===== src/rtl/dispmem_write_sched.sv =====
// Display-memory write-port scheduler: shares one registered write port between the
// host stream and a constant-word fill engine that can defer to end-of-frame.
package v;
  localparam int DISPADDR_W = 12;
  localparam int DISPDATA_W = 16;
endpackage

module dispmem_write_sched #(
  parameter int ADDR_W = v::DISPADDR_W,
  parameter int DATA_W = v::DISPDATA_W
) (
  input  logic              clk,
  input  logic              reset_ni,
  input  logic              end_of_frame_i,
  input  logic              host_valid_i,
  output logic              host_ready_o,
  input  logic [ADDR_W-1:0] host_addr_i,
  input  logic [DATA_W-1:0] host_data_i,
  input  logic              fill_start_i,
  input  logic              fill_vsync_i,
  input  logic [ADDR_W-1:0] fill_addr_i,
  input  logic [ADDR_W-1:0] fill_count_i,
  input  logic [DATA_W-1:0] fill_data_i,
  input  logic              fill_abort_i,
  output logic              fill_busy_o,
  output logic              fill_done_o,
  output logic              wr_en_o,
  output logic [ADDR_W-1:0] wr_addr_o,
  output logic [DATA_W-1:0] wr_data_o
);

  typedef enum logic [1:0] {IDLE, WAIT_VS, RUN} state_t;

  state_t            state, state_nx;
  logic              last_fill;  // previous RUN slot went to the fill engine
  logic [ADDR_W-1:0] fill_ptr, fill_left;
  logic [DATA_W-1:0] fill_word;
  logic              start_ok, host_grant, fill_grant, fill_last;

  always_ff @(posedge clk) begin
    if (!reset_ni) state <= IDLE;
    else           state <= state_nx;
  end

  always_comb begin
    state_nx = state;
    case (state)
      IDLE:    if (start_ok && fill_count_i != '0) state_nx = fill_vsync_i ? WAIT_VS : RUN;
      WAIT_VS: if (fill_abort_i) state_nx = IDLE;
               else if (end_of_frame_i) state_nx = RUN;
      RUN:     if (fill_abort_i || fill_last) state_nx = IDLE;
      default: state_nx = IDLE;
    endcase
  end

  // Host readiness depends only on registered state so it never combinationally loops on valid.
  always_comb begin
    host_ready_o = reset_ni && (state != RUN || last_fill);
    host_grant   = host_valid_i && host_ready_o;
    fill_grant   = (state == RUN) && !host_grant;
    fill_last    = fill_grant && (fill_left == ADDR_W'(1));
    start_ok     = (state == IDLE) && fill_start_i && !fill_abort_i;
  end

  always_ff @(posedge clk) begin
    if (!reset_ni) begin
      wr_en_o     <= 1'b0;
      wr_addr_o   <= '0;
      wr_data_o   <= '0;
      fill_busy_o <= 1'b0;
      fill_done_o <= 1'b0;
      last_fill   <= 1'b0;
      fill_ptr    <= '0;
      fill_left   <= '0;
      fill_word   <= '0;
    end else begin
      wr_en_o     <= host_grant || fill_grant;
      fill_busy_o <= (state_nx != IDLE);
      fill_done_o <= (start_ok && fill_count_i == '0) || (fill_last && !fill_abort_i);
      last_fill   <= fill_grant;
      if (host_grant) begin
        wr_addr_o <= host_addr_i;
        wr_data_o <= host_data_i;
      end else if (fill_grant) begin
        wr_addr_o <= fill_ptr;
        wr_data_o <= fill_word;
      end
      if (start_ok) begin
        fill_ptr  <= fill_addr_i;
        fill_left <= fill_count_i;
        fill_word <= fill_data_i;
      end else if (fill_grant) begin
        fill_ptr  <= fill_ptr + ADDR_W'(1);
        fill_left <= fill_left - ADDR_W'(1);
      end
    end
  end

endmodule


===== config.mk =====
export PLATFORM = asap7
export DESIGN_NAME = dispmem_write_sched
export DESIGN_NICKNAME = d
export VERILOG_FILES = /design/src/rtl/dispmem_write_sched.sv
export SDC_FILE = /design/constraint.sdc
export NUM_CORES = 1
export LEC_CHECK = 0
export BUFFER_PORTS_ARGS = -buffer_cell BUFx2_ASAP7_75t_R
export CELL_PAD_IN_SITES_DETAIL_PLACEMENT = 1
export CELL_PAD_IN_SITES_GLOBAL_PLACEMENT = 2
export CORE_ASPECT_RATIO = 1.2
export CORE_MARGIN = 1.5
export CORE_UTILIZATION = 36
export CORNER = BC
export CTS_BUF_LIST = BUFx4_ASAP7_75t_R BUFx8_ASAP7_75t_R
export DETAILED_ROUTE_END_ITERATION = 8
export GPL_TIMING_DRIVEN = 0
export HOLD_SLACK_MARGIN = 12.0
export PLACE_DENSITY_LB_ADDON = 0.1
export SLEW_MARGIN = 25
export SYNTH_ARGS = -nofsm -noshare
export SYNTH_HDL_FRONTEND = slang
export SYNTH_SLANG_ARGS = --single-unit

===== constraint.sdc =====
# times in ps, capacitances in fF
create_clock -name clk -period 205 [get_ports clk]
set_input_delay 20.5 -clock clk [delete_from_list [all_inputs] [get_ports clk]]
set_output_delay 20.5 -clock clk [all_outputs]
set_load 1 [all_outputs]

===== asap7_excerpts/config.mk =====
# From asap7/config.mk (excerpt)
# The design's config.mk overrides what is set with ?=.
export DONT_USE_CELLS          = *x1p*_ASAP7* *xp*_ASAP7*
export DONT_USE_CELLS          += SDF* ICG*
export PLACE_DENSITY ?= 0.60
export MIN_ROUTING_LAYER       ?= M2
export MIN_CLK_ROUTING_LAYER   ?= M4
export MAX_ROUTING_LAYER       ?= M7

===== asap7_excerpts/tech.lef =====
# From asap7/lef/asap7_tech_1x_201209.lef (excerpt)
LAYER M2
  TYPE ROUTING ;
  DIRECTION HORIZONTAL ;
  WIDTH 0.018 ;
  PITCH 0.045 0.036 ;
END M2
LAYER M3
  TYPE ROUTING ;
  DIRECTION VERTICAL ;
  PITCH 0.036 ;
  WIDTH 0.018 ;
END M3
LAYER M4
  TYPE ROUTING ;
  DIRECTION HORIZONTAL ;
  PITCH 0.048 ;
  WIDTH 0.024 ;
END M4
LAYER M5
  TYPE ROUTING ;
  DIRECTION VERTICAL ;
  PITCH 0.048 ;
  WIDTH 0.024 ;
END M5
LAYER M6
  TYPE ROUTING ;
  DIRECTION HORIZONTAL ;
  PITCH 0.064 ;
  WIDTH 0.032 ;
END M6
LAYER M7
  TYPE ROUTING ;
  DIRECTION VERTICAL ;
  PITCH 0.064 ;
  WIDTH 0.032 ;
  TYPE ROUTING ;
  DIRECTION VERTICAL ;
END M7
# From asap7/lef/asap7sc7p5t_28_R_1x_220121a.lef (excerpt)
SITE asap7sc7p5t
  CLASS CORE ;
  SIZE 0.054 BY 0.270 ;
END asap7sc7p5t

===== asap7_excerpts/setRC.tcl =====
# From asap7/setRC.tcl (excerpt)
# kohm/um and fF/um, for estimates until the routed wires are extracted.
set_layer_rc -layer M2 -resistance 4.62311E-02 -capacitance 1.84542E-01
set_layer_rc -layer M3 -resistance 3.63251E-02 -capacitance 1.53955E-01
set_layer_rc -layer M4 -resistance 2.03083E-02 -capacitance 1.89434E-01
set_layer_rc -layer M5 -resistance 1.93005E-02 -capacitance 1.71593E-01
set_layer_rc -layer M6 -resistance 1.18619E-02 -capacitance 1.76146E-01
set_layer_rc -layer M7 -resistance 1.25311E-02 -capacitance 1.47030E-01
set_wire_rc -signal -resistance 3.23151E-02 -capacitance 1.73323E-01
set_wire_rc -clock -resistance 5.13971E-02 -capacitance 1.44549E-01

===== asap7_excerpts/cells.lib =====
/* An excerpt, not the whole library; the values are those that the flow read. Cells: for some kinds
   of gate, the type with the most total area after synthesis (run 1). It also covers part of the
   worst setup path after layout (run 1). Some of that path's arcs have their delay table, with only
   the index points near the path's slews and loads. Of an arc's conditions, only those that set its
   delay on the path are kept. The other tables are samples, cut to their first index points. All
   files have the units and conditions of the first. Everything else is left out. */
/* asap7/lib/NLDM/asap7sc7p5t_AO_RVT_FF_nldm_211120.lib.gz */
library (asap7sc7p5t_AO_RVT_FF_nldm_211120) {
  delay_model : table_lookup;
  capacitive_load_unit (1,ff);
  leakage_power_unit : "1pW";
  time_unit : "1ps";
  voltage_unit : "1V";
  nom_temperature : 0;
  nom_voltage : 0.77;
  operating_conditions (PVT_0P77V_0C) {
    process : 1;
    temperature : 0;
    voltage : 0.77;
  }
  cell (AOI211x1_ASAP7_75t_R) {
    area : 0.17496;
    leakage_power () {
      value : 49.4074;
    }
    pin (Y) {
      direction : output;
      function : "(!A1 * !B * !C) + (!A2 * !B * !C)";
      max_capacitance : 46.08;
    }
    pin (A1) {
      direction : input;
      capacitance : 0.91577;
      rise_capacitance : 0.9071;
      fall_capacitance : 0.91577;
    }
    pin (A2) {
      direction : input;
      capacitance : 0.997;
      rise_capacitance : 0.981187;
      fall_capacitance : 0.997;
    }
    pin (B) {
      direction : input;
      capacitance : 0.975073;
      rise_capacitance : 0.958762;
      fall_capacitance : 0.975073;
    }
    pin (C) {
      direction : input;
      capacitance : 1.05968;
      rise_capacitance : 1.05968;
      fall_capacitance : 1.05803;
    }
  }
}
/* asap7/lib/NLDM/asap7sc7p5t_INVBUF_RVT_FF_nldm_220122.lib.gz */
library (asap7sc7p5t_INVBUF_RVT_FF_nldm_211120) {
  lu_table_template (delay_template_7x7_x1) {
    variable_1 : input_net_transition;
    variable_2 : total_output_net_capacitance;
  }
  cell (BUFx2_ASAP7_75t_R) {
    area : 0.0729;
    pin (Y) {
      direction : output;
      function : "A";
      max_capacitance : 92.16;
      timing () {
        related_pin : "A";
        timing_sense : positive_unate;
        timing_type : combinational;
        cell_rise (delay_template_7x7_x1) {
          index_1 ("5, 10, 20");
          index_2 ("1.44, 2.88");
          values ( \
            "12.833, 15.1458", \
            "14.375, 16.6819", \
            "17.1077, 19.4002" \
          );
        }
      }
    }
    pin (A) {
      direction : input;
      capacitance : 0.577042;
      rise_capacitance : 0.577042;
      fall_capacitance : 0.576706;
    }
  }
  cell (BUFx3_ASAP7_75t_R) {
    area : 0.08748;
    pin (Y) {
      direction : output;
      function : "A";
      max_capacitance : 92.16;
      timing () {
        related_pin : "A";
        timing_sense : positive_unate;
        timing_type : combinational;
        cell_rise (delay_template_7x7_x1) {
          index_1 ("10, 20, 40");
          index_2 ("1.44, 2.88, 5.76");
          values ( \
            "13.1278, 14.7776, 17.6644", \
            "15.8255, 17.495, 20.3944", \
            "19.397, 21.1285, 24.0605" \
          );
        }
      }
    }
    pin (A) {
      direction : input;
      capacitance : 0.693513;
      rise_capacitance : 0.693366;
      fall_capacitance : 0.693513;
    }
  }
}
/* asap7/lib/NLDM/asap7sc7p5t_OA_RVT_FF_nldm_211120.lib.gz */
library (asap7sc7p5t_OA_RVT_FF_nldm_211120) {
  lu_table_template (delay_template_7x7_x1) {
    variable_1 : input_net_transition;
    variable_2 : total_output_net_capacitance;
  }
  power_lut_template (power_template_7x7_x1) {
    variable_1 : input_transition_time;
    variable_2 : total_output_net_capacitance;
  }
  cell (OA21x2_ASAP7_75t_R) {
    area : 0.10206;
    leakage_power () {
      value : 118.393;
    }
    pin (Y) {
      direction : output;
      function : "(A1 * B) + (A2 * B)";
      max_capacitance : 92.16;
      internal_power () {
        related_pin : "B";
        when : "(!A1 * A2)";
        rise_power (power_template_7x7_x1) {
          index_1 ("5, 10, 20");
          index_2 ("1.44, 2.88, 5.76");
          values ( \
            "0.2211, 0.231332, 0.242734", \
            "0.215092, 0.224645, 0.236653", \
            "0.210249, 0.217085, 0.221296" \
          );
        }
      }
    }
    pin (A1) {
      direction : input;
      capacitance : 0.618357;
      rise_capacitance : 0.61012;
      fall_capacitance : 0.618357;
    }
    pin (A2) {
      direction : input;
      capacitance : 0.64849;
      rise_capacitance : 0.64849;
      fall_capacitance : 0.648421;
    }
    pin (B) {
      direction : input;
      capacitance : 0.636321;
      rise_capacitance : 0.636321;
      fall_capacitance : 0.629252;
    }
  }
  cell (OAI22x1_ASAP7_75t_R) {
    area : 0.1458;
    pin (Y) {
      direction : output;
      function : "(!A1 * !A2) + (!B1 * !B2)";
      max_capacitance : 46.08;
      timing () {
        related_pin : "A2";
        timing_sense : negative_unate;
        timing_type : combinational;
        when : "(!A1 * B1 * !B2)";
        cell_rise (delay_template_7x7_x1) {
          index_1 ("20, 40");
          index_2 ("0.72, 1.44, 2.88");
          values ( \
            "11.1002, 13.6362, 17.8157", \
            "14.253, 17.5424, 22.951" \
          );
        }
      }
    }
    pin (A1) {
      direction : input;
      capacitance : 1.19764;
      rise_capacitance : 1.18129;
      fall_capacitance : 1.19764;
    }
    pin (A2) {
      direction : input;
      capacitance : 1.33519;
      rise_capacitance : 1.33519;
      fall_capacitance : 1.33423;
    }
    pin (B1) {
      direction : input;
      capacitance : 1.10439;
      rise_capacitance : 1.10301;
      fall_capacitance : 1.10439;
    }
    pin (B2) {
      direction : input;
      capacitance : 1.24926;
      rise_capacitance : 1.24926;
      fall_capacitance : 1.23281;
    }
  }
}
/* asap7/lib/NLDM/asap7sc7p5t_SIMPLE_RVT_FF_nldm_211120.lib.gz */
library (asap7sc7p5t_SIMPLE_RVT_FF_nldm_250407) {
  lu_table_template (delay_template_7x7) {
    variable_1 : input_net_transition;
    variable_2 : total_output_net_capacitance;
  }
  cell (AND2x2_ASAP7_75t_R) {
    area : 0.08748;
    cell_leakage_power : 91.3895;
    leakage_power () {
      value : 91.3895;
    }
    pin (Y) {
      direction : output;
      function : "(A * B)";
      max_capacitance : 92.16;
      timing () {
        related_pin : "B";
        timing_sense : positive_unate;
        timing_type : combinational;
        cell_rise (delay_template_7x7) {
          index_1 ("5, 10");
          index_2 ("1.44, 2.88");
          values ( \
            "14.5526, 17.064", \
            "16.0074, 18.5079" \
          );
        }
      }
    }
    pin (A) {
      direction : input;
      capacitance : 0.565527;
      rise_capacitance : 0.565527;
      fall_capacitance : 0.554236;
    }
    pin (B) {
      direction : input;
      capacitance : 0.577011;
      rise_capacitance : 0.576139;
      fall_capacitance : 0.577011;
    }
  }
  cell (AND2x4_ASAP7_75t_R) {
    area : 0.1458;
    pin (Y) {
      direction : output;
      function : "(A * B)";
      max_capacitance : 184.32;
      timing () {
        related_pin : "B";
        timing_sense : positive_unate;
        timing_type : combinational;
        cell_rise (delay_template_7x7) {
          index_1 ("20, 40");
          index_2 ("2.88, 5.76, 11.52");
          values ( \
            "18.0845, 20.5913, 24.9055", \
            "21.4356, 23.9774, 28.3677" \
          );
        }
      }
    }
    pin (A) {
      direction : input;
      capacitance : 1.12829;
      rise_capacitance : 1.12829;
      fall_capacitance : 1.10568;
    }
    pin (B) {
      direction : input;
      capacitance : 1.0873;
      rise_capacitance : 1.08537;
      fall_capacitance : 1.0873;
    }
  }
}
/* asap7/lib/NLDM/asap7sc7p5t_SEQ_RVT_FF_nldm_220123.lib */
library (asap7sc7p5t_SEQ_RVT_FF_nldm_220123) {
  lu_table_template (delay_template_7x7) {
    variable_1 : input_net_transition;
    variable_2 : total_output_net_capacitance;
  }
  power_lut_template (passive_power_template_7x1) {
    variable_1 : input_transition_time;
  }
  cell (DFFHQNx1_ASAP7_75t_R) {
    area : 0.2916;
    leakage_power () {
      value : 150.698;
    }
    pin (QN) {
      direction : output;
      function : "IQN";
      max_capacitance : 46.08;
      timing () {
        related_pin : "CLK";
        timing_sense : non_unate;
        timing_type : rising_edge;
        cell_rise (delay_template_7x7) {
          index_1 ("5, 10, 20, 40");
          index_2 ("1.44, 2.88, 5.76");
          values ( \
            "37.0862, 42.5329, 51.6495", \
            "38.6193, 44.0722, 53.2093", \
            "41.225, 46.6707, 55.7888", \
            "44.9369, 50.3807, 59.4977" \
          );
        }
      }
    }
    pin (CLK) {
      direction : input;
      capacitance : 0.52201;
      rise_capacitance : 0.517449;
      fall_capacitance : 0.52201;
      internal_power () {
        when : "(!D * !QN)";
        fall_power (passive_power_template_7x1) {
          index_1 ("5, 10");
          values ( \
            "0.729938, 0.724046" \
          );
        }
      }
    }
    pin (D) {
      direction : input;
      capacitance : 0.62135;
      rise_capacitance : 0.62135;
      fall_capacitance : 0.619256;
    }
    ff (IQN,IQNN) {
      clocked_on : "CLK";
      next_state : "!D";
    }
  }
}

[Use of the excerpt's cells after synthesis (run 1)]
Instances and area
  DFFHQNx1: number 74, area of all instances 21.578 µm²
  OA21x2: number 52, area of all instances 5.307 µm²
  AOI211x1: number 30, area of all instances 5.249 µm²
  AND2x2: number 46, area of all instances 4.024 µm²
  BUFx2: number 27, area of all instances 1.968 µm²
  OAI22x1: number 3, area of all instances 0.437 µm²
  BUFx3: number 4, area of all instances 0.350 µm²
  AND2x4: number 1, area of all instances 0.146 µm²
  other types (24): number 216, area of all instances 19.144 µm²
  all cells: number 453, area of all instances 58.203 µm²

[Cell delays on the worst setup path of the routed design (run 1)]
Loads are pin plus wire capacitance. Wire resistance can move a delay away from a plain table lookup.
Start of the path
  kind: register to register
  launch clock arrival: 46.6 ps
Arc by arc
  DFFHQNx1: pins CLK->QN, edge in and out rise->rise, wire delay to the input 0.0 ps, input transition 17.6 ps, output load 2.31 fF, cell delay 43.8 ps
  BUFx3: pins A->Y, edge in and out rise->rise, wire delay to the input 0.1 ps, input transition 22.8 ps, output load 3.01 fF, cell delay 18.1 ps
  AND3x2: pins A->Y, edge in and out rise->rise, wire delay to the input 0.1 ps, input transition 9.8 ps, output load 6.59 fF, cell delay 29.5 ps
  AND2x4: pins B->Y, edge in and out rise->rise, wire delay to the input 1.0 ps, input transition 26.8 ps, output load 8.61 fF, cell delay 22.6 ps
  OAI21x1: pins B->Y, edge in and out rise->fall, wire delay to the input 3.1 ps, input transition 21.1 ps, output load 5.02 fF, cell delay 19.5 ps
  OAI22x1: pins A2->Y, edge in and out fall->rise, wire delay to the input 1.2 ps, input transition 29.7 ps, output load 0.70 fF, cell delay 12.5 ps
  BUFx2: pins A->Y, edge in and out rise->rise, wire delay to the input 0.1 ps, input transition 17.1 ps, output load 0.76 fF, cell delay 15.2 ps
  AND2x2: pins B->Y, edge in and out rise->rise, wire delay to the input 0.1 ps, input transition 5.9 ps, output load 0.63 fF, cell delay 13.4 ps
  BUFx2: pins A->Y, edge in and out rise->rise, wire delay to the input 0.0 ps, input transition 6.5 ps, output load 0.67 fF, cell delay 12.1 ps
At the end point
  arrival: 239.1 ps
  required time: 245.8 ps
  setup slack: 6.7 ps

==> flow_summary.ini, run 1 <==
[clock_network]
clk_pin_slew_ps = 20
clockBufferDepth = 2
cts.htree.levels = 3
root_buffer = BUFx4
numCtsBuffers = 9
insertion_delay_ps = 48
cts_tree = done
cts_sinks = 74

[job]
maxCapViolCount = 0

[pwr]
power_density_nw_per_um2 = 16600
internal_power_uw = 954
ir_drop_mv = 4.25
switchingPower_uw = 402
power_frac_clock = 0.256
swShare = 0.297
pwr-share-seq = 0.467
leakagePower_uw = 0.0504
power_uw = 1360
combPwrFrac = 0.277

[routing]
drc = 0
wire_per_inst_microns = 2.07
routed_wl_microns = 1700
viasPerCell = 6.35
vias = 5218
drtAntennaViolNets = 0
drtIter0Drc = 67
first_pass_iters = 2

[setup_path]
critPathCaptureType = flip-flop
r2r_start = state[1]
reg2reg_slack_ps = 7
required_ps = 246
crit_path_start = state[1]
start_kind = flip-flop
rr_endpoint = state[0]
rr_worst_depth = 8
cp.arrival_ps = 239
cp_max_fo = 10
crit_type = flip-flop to flip-flop

[synth]
yosysMostFrequentCell = DFFHQNx1
avgSynthCellArea_sq_um = 0.128
synth_commonest_cells = DFFHQNx1 (74), OA21x2 (52), INVx1 (51)
post-synth-top-area-fraction = 0.371
ys_seq_area_frac = 0.371
synthesis.nets = 528
postSynthCellCount = 453
synth_top_cell_by_area = DFFHQNx1
synth-seq-cells = 74
synthFlopType = DFFHQNx1
async_reset_ff_frac = 0
ys_types = 32
yosys-top-cells-area = DFFHQNx1 (37%), OA21x2 (9.1%), AOI211x1 (9.0%), AND2x2 (6.9%), AND3x1 (5.7%)
syn_area_sq_um = 58.2
yosys_warnings = 1

[placed_design]
dp_hpwl_microns = 1210
dp_slack_ps = -9.84
dp_cells = 660
port_buffers = 105
place.gp.congestion = 0.520
place_area_sq_um = 68.8

[min_path]
whs_endpoint = fill_left[4]
worstHoldPathType = primary input to flip-flop
min_from = fill_count_i[4]
whs_path_depth = 4

[sta]
tightest_slew_ps = 45.6
final_hold_viol_count = 0
fin_crit_sh = 0.967
max_freq_ghz = 5.04
setup_ws_ps = 6.71
skew_ps = 3.38
setup_tns_ps = 0
slew_viol_final = 0
max_slew_margin = 0.858
post-route-min-period_ps = 198
rsz0062_at_grt = false
setup_viol = 0

[global_routing]
grt_pass1_wl_microns = 2630
grt_max_degree = 13
grt_usage = 0.0839
gr-total-overflow = 0
grt_pass1_vias = 5334

[floorplanning]
core_sq_um = 159
initial_core_util = 0.366
die_area_sq_um = 247
num_rows = 51
pin_count = 107
die_height_microns = 16.9
die_w_microns = 14.6

[status]
status = finished, final reports clean

[layout]
area_growth_pct = 39.9
stdcell_area_sq_um = 81.4
drive_gt1_frac = 0.614
fin_nets = 790
final_cells = 822
antenna_cells = 0
[timing repair]
item                                   in CTS  in global routing
resized for setup                           4                  5
pin swaps                                   0                  1
setup buffers                               1                  3
setup endpoints to repair                  23                 20
hold buffers                              136                  6
endpoints found under the hold margin      74                  5
[placed cells by master, fill, tap and decap left out, types with 6 or more instances in the layout]
| cell type | netlist | routed |
|---|---|---|
| OA211x2 | 26 | 26 |
| DFFHQNx1 | 74 | 74 |
| OR3x1 | 11 | 11 |
| AO21x1 | 10 | 10 |
| BUFx3 | 4 | 6 |
| AND2x2 | 46 | 45 |
| AOI211x1 | 30 | 30 |
| BUFx4 | 0 | 11 |
| NAND2x1 | 26 | 23 |
| OA21x2 | 52 | 52 |
| BUFx2 | 27 | 272 |
| AOI21x1 | 7 | 7 |
| INVx1 | 51 | 51 |
| AND3x1 | 38 | 38 |
| AO32x1 | 8 | 8 |
[area by class of cell]
cell class                      count  area (sq um)
Sequential cell                    74          21.6
Clock buffer                       11          1.12
Inverter                           52          2.29
Buffer                             35          3.02
Fill cell                        1191          77.7
Tap cell                          102          2.97
Clock inverter                      5         0.365
Timing Repair Buffer              251          18.4
Multi-Input combinational cell    292          31.7
[power by group through the flow]
stage	Clock, uW	Sequential, uW	Combinational, uW
final	347	633	376
after global routing	365	636	394
after CTS	350	634	370
after detailed placement	0	653	311
after global placement	0	653	309
after floorplan	0	649	230
[worst max-delay path: stages, from the launching register on]
cell	delay (ps)
DFFHQNx1	44
BUFx3	18
AND3x2	30
AND2x4	23
OAI21x1	19
OAI22x1	13
BUFx2	15
AND2x2	13
BUFx2	12
[per-stage QoR]
stage,util,hold WS [ps]
finish,0.512,13.3
global route,0.512,12.1
CTS,0.506,-0.970
detailed placement,0.433,39.6
global placement,0.433,38.7
floorplan,-,25.6
[flip-flops by register name, indices dropped and copies added (netlist names)]
name         count
fill_ptr        12
fill_done_o      1
fill_busy_o      1
wr_data_o       16
wr_addr_o       12
state            2
last_fill        1
fill_word       16
fill_left       12
wr_en_o          1
[routing by layer]
metal  vias to the layer above  wire (microns)  GRT usage
M6                           0               0          0
M3                         236             857      0.179
M2                        2811             673      0.177
M5                           0              67     0.0273
M7                           -               0          0
M4                          63             105     0.0226
M1                        2108               -          -
[how the worst max path moves through the flow]
stage | to | slack (ps) | cells after the start
global route | wr_addr_o[4] | 0.2 | 7
finish | state[0] | 7 | 8
CTS | fill_word[4] | 0.2 | 7
global placement | wr_addr_o[3] | -8 | 7
floorplan | fill_ptr[7] | 12 | 7
detailed placement | wr_data_o[8] | -10 | 7
[cells by family after synthesis]
logic type / count (synthesis) / synth area share
buffers and inverters: 87 / 0.0892
flip-flops: 74 / 0.371
AO/OA/AOI/OAI: 143 / 0.304
XOR/XNOR: 3 / 0.00827
AND/OR/NAND/NOR: 146 / 0.228
Note: power is estimated with default switching activity, not from simulation.
==> inputs of run 2 (changes only) <==
--- a/config.mk
+++ b/config.mk
@@ -17,7 +17,7 @@
 export GPL_TIMING_DRIVEN = 0
 export HOLD_SLACK_MARGIN = 12.0
 export PLACE_DENSITY_LB_ADDON = 0.1
-export SLEW_MARGIN = 25
+export SLEW_MARGIN = 20
 export SYNTH_ARGS = -nofsm -noshare
 export SYNTH_HDL_FRONTEND = slang
 export SYNTH_SLANG_ARGS = --single-unit
==> constraint.sdc (replaced) <==
# times in ps, capacitances in fF
create_clock -name clk -period 200 [get_ports clk]
set_input_delay 20 -clock clk [delete_from_list [all_inputs] [get_ports clk]]
set_output_delay 20 -clock clk [all_outputs]
set_load 1 [all_outputs]
==> flow_summary.ini, run 2 (synthesis results as in run 1) <==
[status]
status = finished, final reports clean

[global_routing]
grt_usage = 0.0841
gr-total-overflow = 0
grt_pass1_wl_microns = 2630
grt_pass1_vias = 5354
grt_max_degree = 13

[layout]
reg_top3 = fill_word x16, wr_data_o x16
fill_cells = 1197
final_common_cell = BUFx2
final_cell_mix = BUFx2 (267), DFFHQNx1 (74), OA21x2 (52)
drive_gt1_frac = 0.614
antenna_cells = 0
final_cells = 823
fin_nets = 791
area_growth_pct = 40.2

[sta]
setup_viol = 0
skew_ps = 3.07
max_slew_margin = 0.858
slew_viol_final = 0
fin_crit_sh = 0.981
rsz0062_at_grt = true
tightest_slew_ps = 45.5
post-route-min-period_ps = 196
final_hold_viol_count = 0
max_freq_ghz = 5.10

[placed_design]
port_buffers = 105
place.gp.congestion = 0.520
dp_cells = 660
dp_hpwl_microns = 1210

[floorplanning]
die_height_microns = 16.9
die_area_sq_um = 247
die_w_microns = 14.6
num_rows = 51
initial_core_util = 0.366
pin_count = 107
core_sq_um = 159

[setup_path]
critPathBufInv = 3
r2r_start = state[0]
slowest_stage = DFFHQNx1
crit_family = buffers and inverters
crit_type = flip-flop to flip-flop
cp_max_fo = 10
cp.arrival_ps = 237
worst_path_largest_cell_delay_ps = 38
reg2reg_slack_ps = 4
required_ps = 240
rr_worst_depth = 7
start_kind = flip-flop
cp_cell_sequence = BUFx3 > AND3x2 > NAND2x2 > BUFx4f > BUFx4f > NAND2x1 > OA211x2
path_common_cell = BUFx4f
critPathCaptureType = flip-flop
rr_endpoint = fill_word[10]

[routing]
routed_wl_microns = 1710
top_layer = M5
wire_per_inst_microns = 2.08
drtAntennaViolNets = 0
wl_m2_microns = 677
viasPerCell = 6.39
drtIter0Drc = 61
drc = 0
first_pass_iters = 3
wl_m3_microns = 862
vias = 5262
wl_m4_microns = 103

[min_path]
worstHoldPathType = primary input to flip-flop
min_from = fill_count_i[8]
whs_endpoint = fill_left[8]
whs_path_depth = 4

[pwr]
pwr-share-seq = 0.466
power_frac_clock = 0.256
power_density_nw_per_um2 = 17100
ir_drop_mv = 4.40
power_uw = 1390
combPwrFrac = 0.278
leakagePower_uw = 0.0507
switchingPower_uw = 414
internal_power_uw = 979
swShare = 0.297

[clock_network]
insertion_delay_ps = 48
clk_pin_slew_ps = 19
cts_tree = done
cts_sinks = 74
clockBufferDepth = 2
root_buffer = BUFx4
cts.htree.levels = 3
numCtsBuffers = 9

[job]
maxCapViolCount = 0
## run 2: changes by cell type in the layout (fill, tap and decap cells not counted), sizes merged
cell,delta
BUF,+1
## run 2: metrics by stage
stage	cell area [sq um]	setup TNS [ps]	util	setup WS (ps)	hold WS, ps
floorplan	58.2	0	-	7.26	25.1
global placement	68.8	-300	0.433	-13.4	38.7
detailed placement	68.8	-338	0.433	-14.8	39.1
CTS	80.6	0	0.506	1.08	-1.47
global route	81.6	-0.346	0.513	-0.346	12.2
finish	81.6	0	0.513	3.73	14.9
## run 2: tightest hold or removal path: cells and delay by family
kind | cells | cell delay, ps
buffers and inverters | 2 | 23
AO/OA/AOI/OAI | 2 | 33
## run 2: worst max-delay path by stage
| stage | from | to | slack, ps | depth (start not counted) |
|---|---|---|---|---|
| final | state[0] | fill_word[10] | 4 | 7 |
| after global routing | state[0] | fill_word[12] | -0.3 | 7 |
| after CTS | state[0] | fill_ptr[8] | 1 | 6 |
| after detailed placement | state[1] | wr_data_o[8] | -15 | 7 |
| after global placement | state[1] | wr_addr_o[3] | -13 | 7 |
| after floorplan | fill_ptr[0] | fill_ptr[7] | 7 | 7 |
## run 2: layer usage
layer,global-route usage,vias up
M7,0,-
M6,0,0
M5,0.0273,0
M4,0.0221,63
M3,0.180,251
M2,0.177,2838
M1,-,2110
## run 2: cell type report
type,instances,area [sq um],area share
multi-input cells,292,31.7,0.388
flip-flops and latches,74,21.6,0.264
repair buffers,252,18.5,0.227
plain buffers,35,3.13,0.0384
well taps,102,2.97,0.0364
inverters,52,2.29,0.0280
clock buffers,11,1.12,0.0138
clock inverters,5,0.365,0.00447
## run 2: power groups by stage
| stage | registers (uW) | logic, uW | clock network, uW |
|---|---|---|---|
| after detailed placement | 670 | 319 | 0 |
| after global placement | 669 | 317 | 0 |
| after floorplan | 665 | 236 | 0 |
| after CTS | 649 | 381 | 358 |
| final | 649 | 388 | 356 |
| after global routing | 651 | 406 | 374 |
## run 2: timing repair
action | 4_1_cts | 5_1_grt
endpoints found under the hold margin | 74 | 6
hold buffers | 136 | 7
setup buffers | 1 | 3
endpoints found under the setup margin | 31 | 44
pin swaps | 0 | 1
resized for setup | 8 | 8
==> inputs of run 3 (changes only) <==
--- a/config.mk
+++ b/config.mk
@@ -5,15 +5,16 @@
 export SDC_FILE = /design/constraint.sdc
 export NUM_CORES = 1
 export LEC_CHECK = 0
-export BUFFER_PORTS_ARGS = -buffer_cell BUFx2_ASAP7_75t_R
+export ABC_AREA = 1
 export CELL_PAD_IN_SITES_DETAIL_PLACEMENT = 1
 export CELL_PAD_IN_SITES_GLOBAL_PLACEMENT = 2
 export CORE_ASPECT_RATIO = 1.2
 export CORE_MARGIN = 1.5
-export CORE_UTILIZATION = 36
+export CORE_UTILIZATION = 41
 export CORNER = BC
 export CTS_BUF_LIST = BUFx4_ASAP7_75t_R BUFx8_ASAP7_75t_R
 export DETAILED_ROUTE_END_ITERATION = 8
+export DONT_BUFFER_PORTS = 1
 export GPL_TIMING_DRIVEN = 0
 export HOLD_SLACK_MARGIN = 12.0
 export PLACE_DENSITY_LB_ADDON = 0.1
==> flow_summary.ini, run 3 <==
[pwr]
swShare = 0.322
power_frac_clock = 0.258
ir_drop_mv = 7.05
switchingPower_uw = 453
pwr-share-seq = 0.446
power_density_nw_per_um2 = 16900
power_uw = 1410
combPwrFrac = 0.296
internal_power_uw = 952
leakagePower_uw = 0.0512

[clock_network]
clk_pin_slew_ps = 21
cts.htree.levels = 3
cts_sinks = 74
root_buffer = BUFx4
clockBufferDepth = 2
insertion_delay_ps = 48
numCtsBuffers = 9
cts_tree = done

[floorplanning]
core_sq_um = 136
die_w_microns = 13.8
die_height_microns = 16.0
pin_count = 107
initial_core_util = 0.421
die_area_sq_um = 220
num_rows = 47

[setup_path]
cp_max_fo = 6
critPathCaptureType = flip-flop
start_kind = flip-flop
cp.arrival_ps = 237
crit_type = flip-flop to flip-flop
required_ps = 239

[routing]
drtIter0Drc = 42
drtAntennaViolNets = 0
first_pass_iters = 3
wire_per_inst_microns = 2.17
vias = 5270
routed_wl_microns = 1830
viasPerCell = 6.25
drc = 0

[placed_design]
port_buffers = 0
place.gp.congestion = 0.526
dp_hpwl_microns = 1090
place_area_sq_um = 60.1

[layout]
final_cell_mix = BUFx2 (270), INVx1 (84), DFFHQNx1 (74)
antenna_cells = 0
fin_nets = 819
reg_top3 = fill_word x16, wr_data_o x16
drive_gt1_frac = 0.529
ff_latch_area_sq_um = 21.6
multi_input_area_sq_um = 30.5
stdcell_area_sq_um = 82.9
fill_cells = 1123
final_common_cell = BUFx2
area_growth_pct = 44.5

[synth]
avgSynthCellArea_sq_um = 0.125
postSynthCellCount = 461
yosys-top-cells-area = DFFHQNx1 (38%), AOI21x1 (9.8%), OA21x2 (8.9%), AOI22x1 (8.6%), NAND2x1 (8.2%)
async_reset_ff_frac = 0
ys_seq_area_frac = 0.376
post-synth-top-area-fraction = 0.376
synthFlopType = DFFHQNx1
synth-seq-cells = 74
yosys_warnings = 1
yosysMostFrequentCell = INVx1
ys_types = 28
synth_commonest_cells = INVx1 (88), DFFHQNx1 (74), NAND2x1 (54)
syn_area_sq_um = 57.4
synthesis.nets = 536
synth_top_cell_by_area = DFFHQNx1

[sta]
rsz0062_at_grt = true
fin_crit_sh = 0.993
post-route-min-period_ps = 199
final_hold_viol_count = 0
max_slew_margin = 0.821
tightest_slew_ps = 57.2
whs_ps = 7.03
setup_viol = 0
skew_ps = 4.15
slew_viol_final = 0
max_freq_ghz = 5.04

[global_routing]
grt_usage = 0.0822
grt_pass1_vias = 4573
gr-total-overflow = 0
grt_pass1_wl_microns = 2330
grt_max_degree = 20

[job]
maxCapViolCount = 0

[status]
status = finished, final reports clean

[min_path]
worstHoldPathType = primary input to flip-flop
run 3: cell count changes in the layout (fill, tap and decap cells not counted), sizes merged, moves of 12 or more:
cell / change
NOR2: +12
AOI21: +41
AND3: -28
OA211: -21
AOI211: -30
NAND2: +28
AND2: -39
AOI22: +34
INV: +36
run 3: layout make-up:
type | instances | share of cell area
repair buffers | 273 | 0.246
inverters | 88 | 0.0471
clock buffers | 10 | 0.0123
flip-flops and latches | 74 | 0.260
clock inverters | 6 | 0.00844
plain buffers | 23 | 0.0244
multi-input cells | 275 | 0.368
well taps | 94 | 0.0330
run 3: worst paths after layout:
kind,endpoint,cells after the start,slack [ps],startpoint
setup / recovery,fill_busy_o,9,1,state[0]
hold / removal,fill_ptr[0],3,7,reset_ni
setup reg to reg,fill_busy_o,9,1,state[0]
hold reg to reg,fill_left[6],1,43,fill_left[6]
run 3: cell families after synthesis:
group / Yosys count / share of synthesized area
compound gates: 161 / 0.328
buf+inv: 112 / 0.0996
flops: 74 / 0.376
simple gates: 105 / 0.171
xor+xnor: 9 / 0.0251
run 3: through the flow:
stage	cells	setup WS, ps	util	setup TNS (ps)
2_1_floorplan	461	2.91	-	0
3_3_place_gp	555	-23.3	0.441	-526
3_5_place_dp	555	-25.3	0.441	-682
4_1_cts	691	-4.32	0.522	-4.32
5_1_grt	843	-5.15	0.608	-16.6
6_report	843	1.43	0.608	0
run 3: metal layers:
metal / GRT usage / wire [microns] / share of wire / vias to the layer above
M4: 0.0323 / 148 / 0.081 / 69
M2: 0.171 / 643 / 0.35 / 2872
M1: - / - / - / 2081
M5: 0.0315 / 82 / 0.045 / 0
M7: 0 / 0 / 0 / -
M6: 0 / 0 / 0 / 0
M3: 0.166 / 957 / 0.52 / 248
run 3: critical path, stage by stage (launching register included):
cell and delay [ps]:
DFFHQNx1 48, AND2x4 20, AOI21x1 16, AOI21x1 18, BUFx3 23, BUFx6f 17, BUFx12f 14, AOI21x1 10
OAI21x1 10, NAND2x1 11
run 3: what timing repair did:
item,4_1_cts,5_1_grt
hold buffers,116,141
resized for setup,15,10
setup buffers,4,11
setup endpoints to repair,69,51
pin swaps,4,3
gates cloned,1,0
hold endpoints to repair,73,62
run 3: power groups by stage:
stage	Clock (uW)	Sequential [uW]	Combinational [uW]
after CTS	365	625	337
final	363	626	416
after global placement	0	646	272
after detailed placement	0	646	274
after floorplan	0	644	246
after global routing	380	628	433
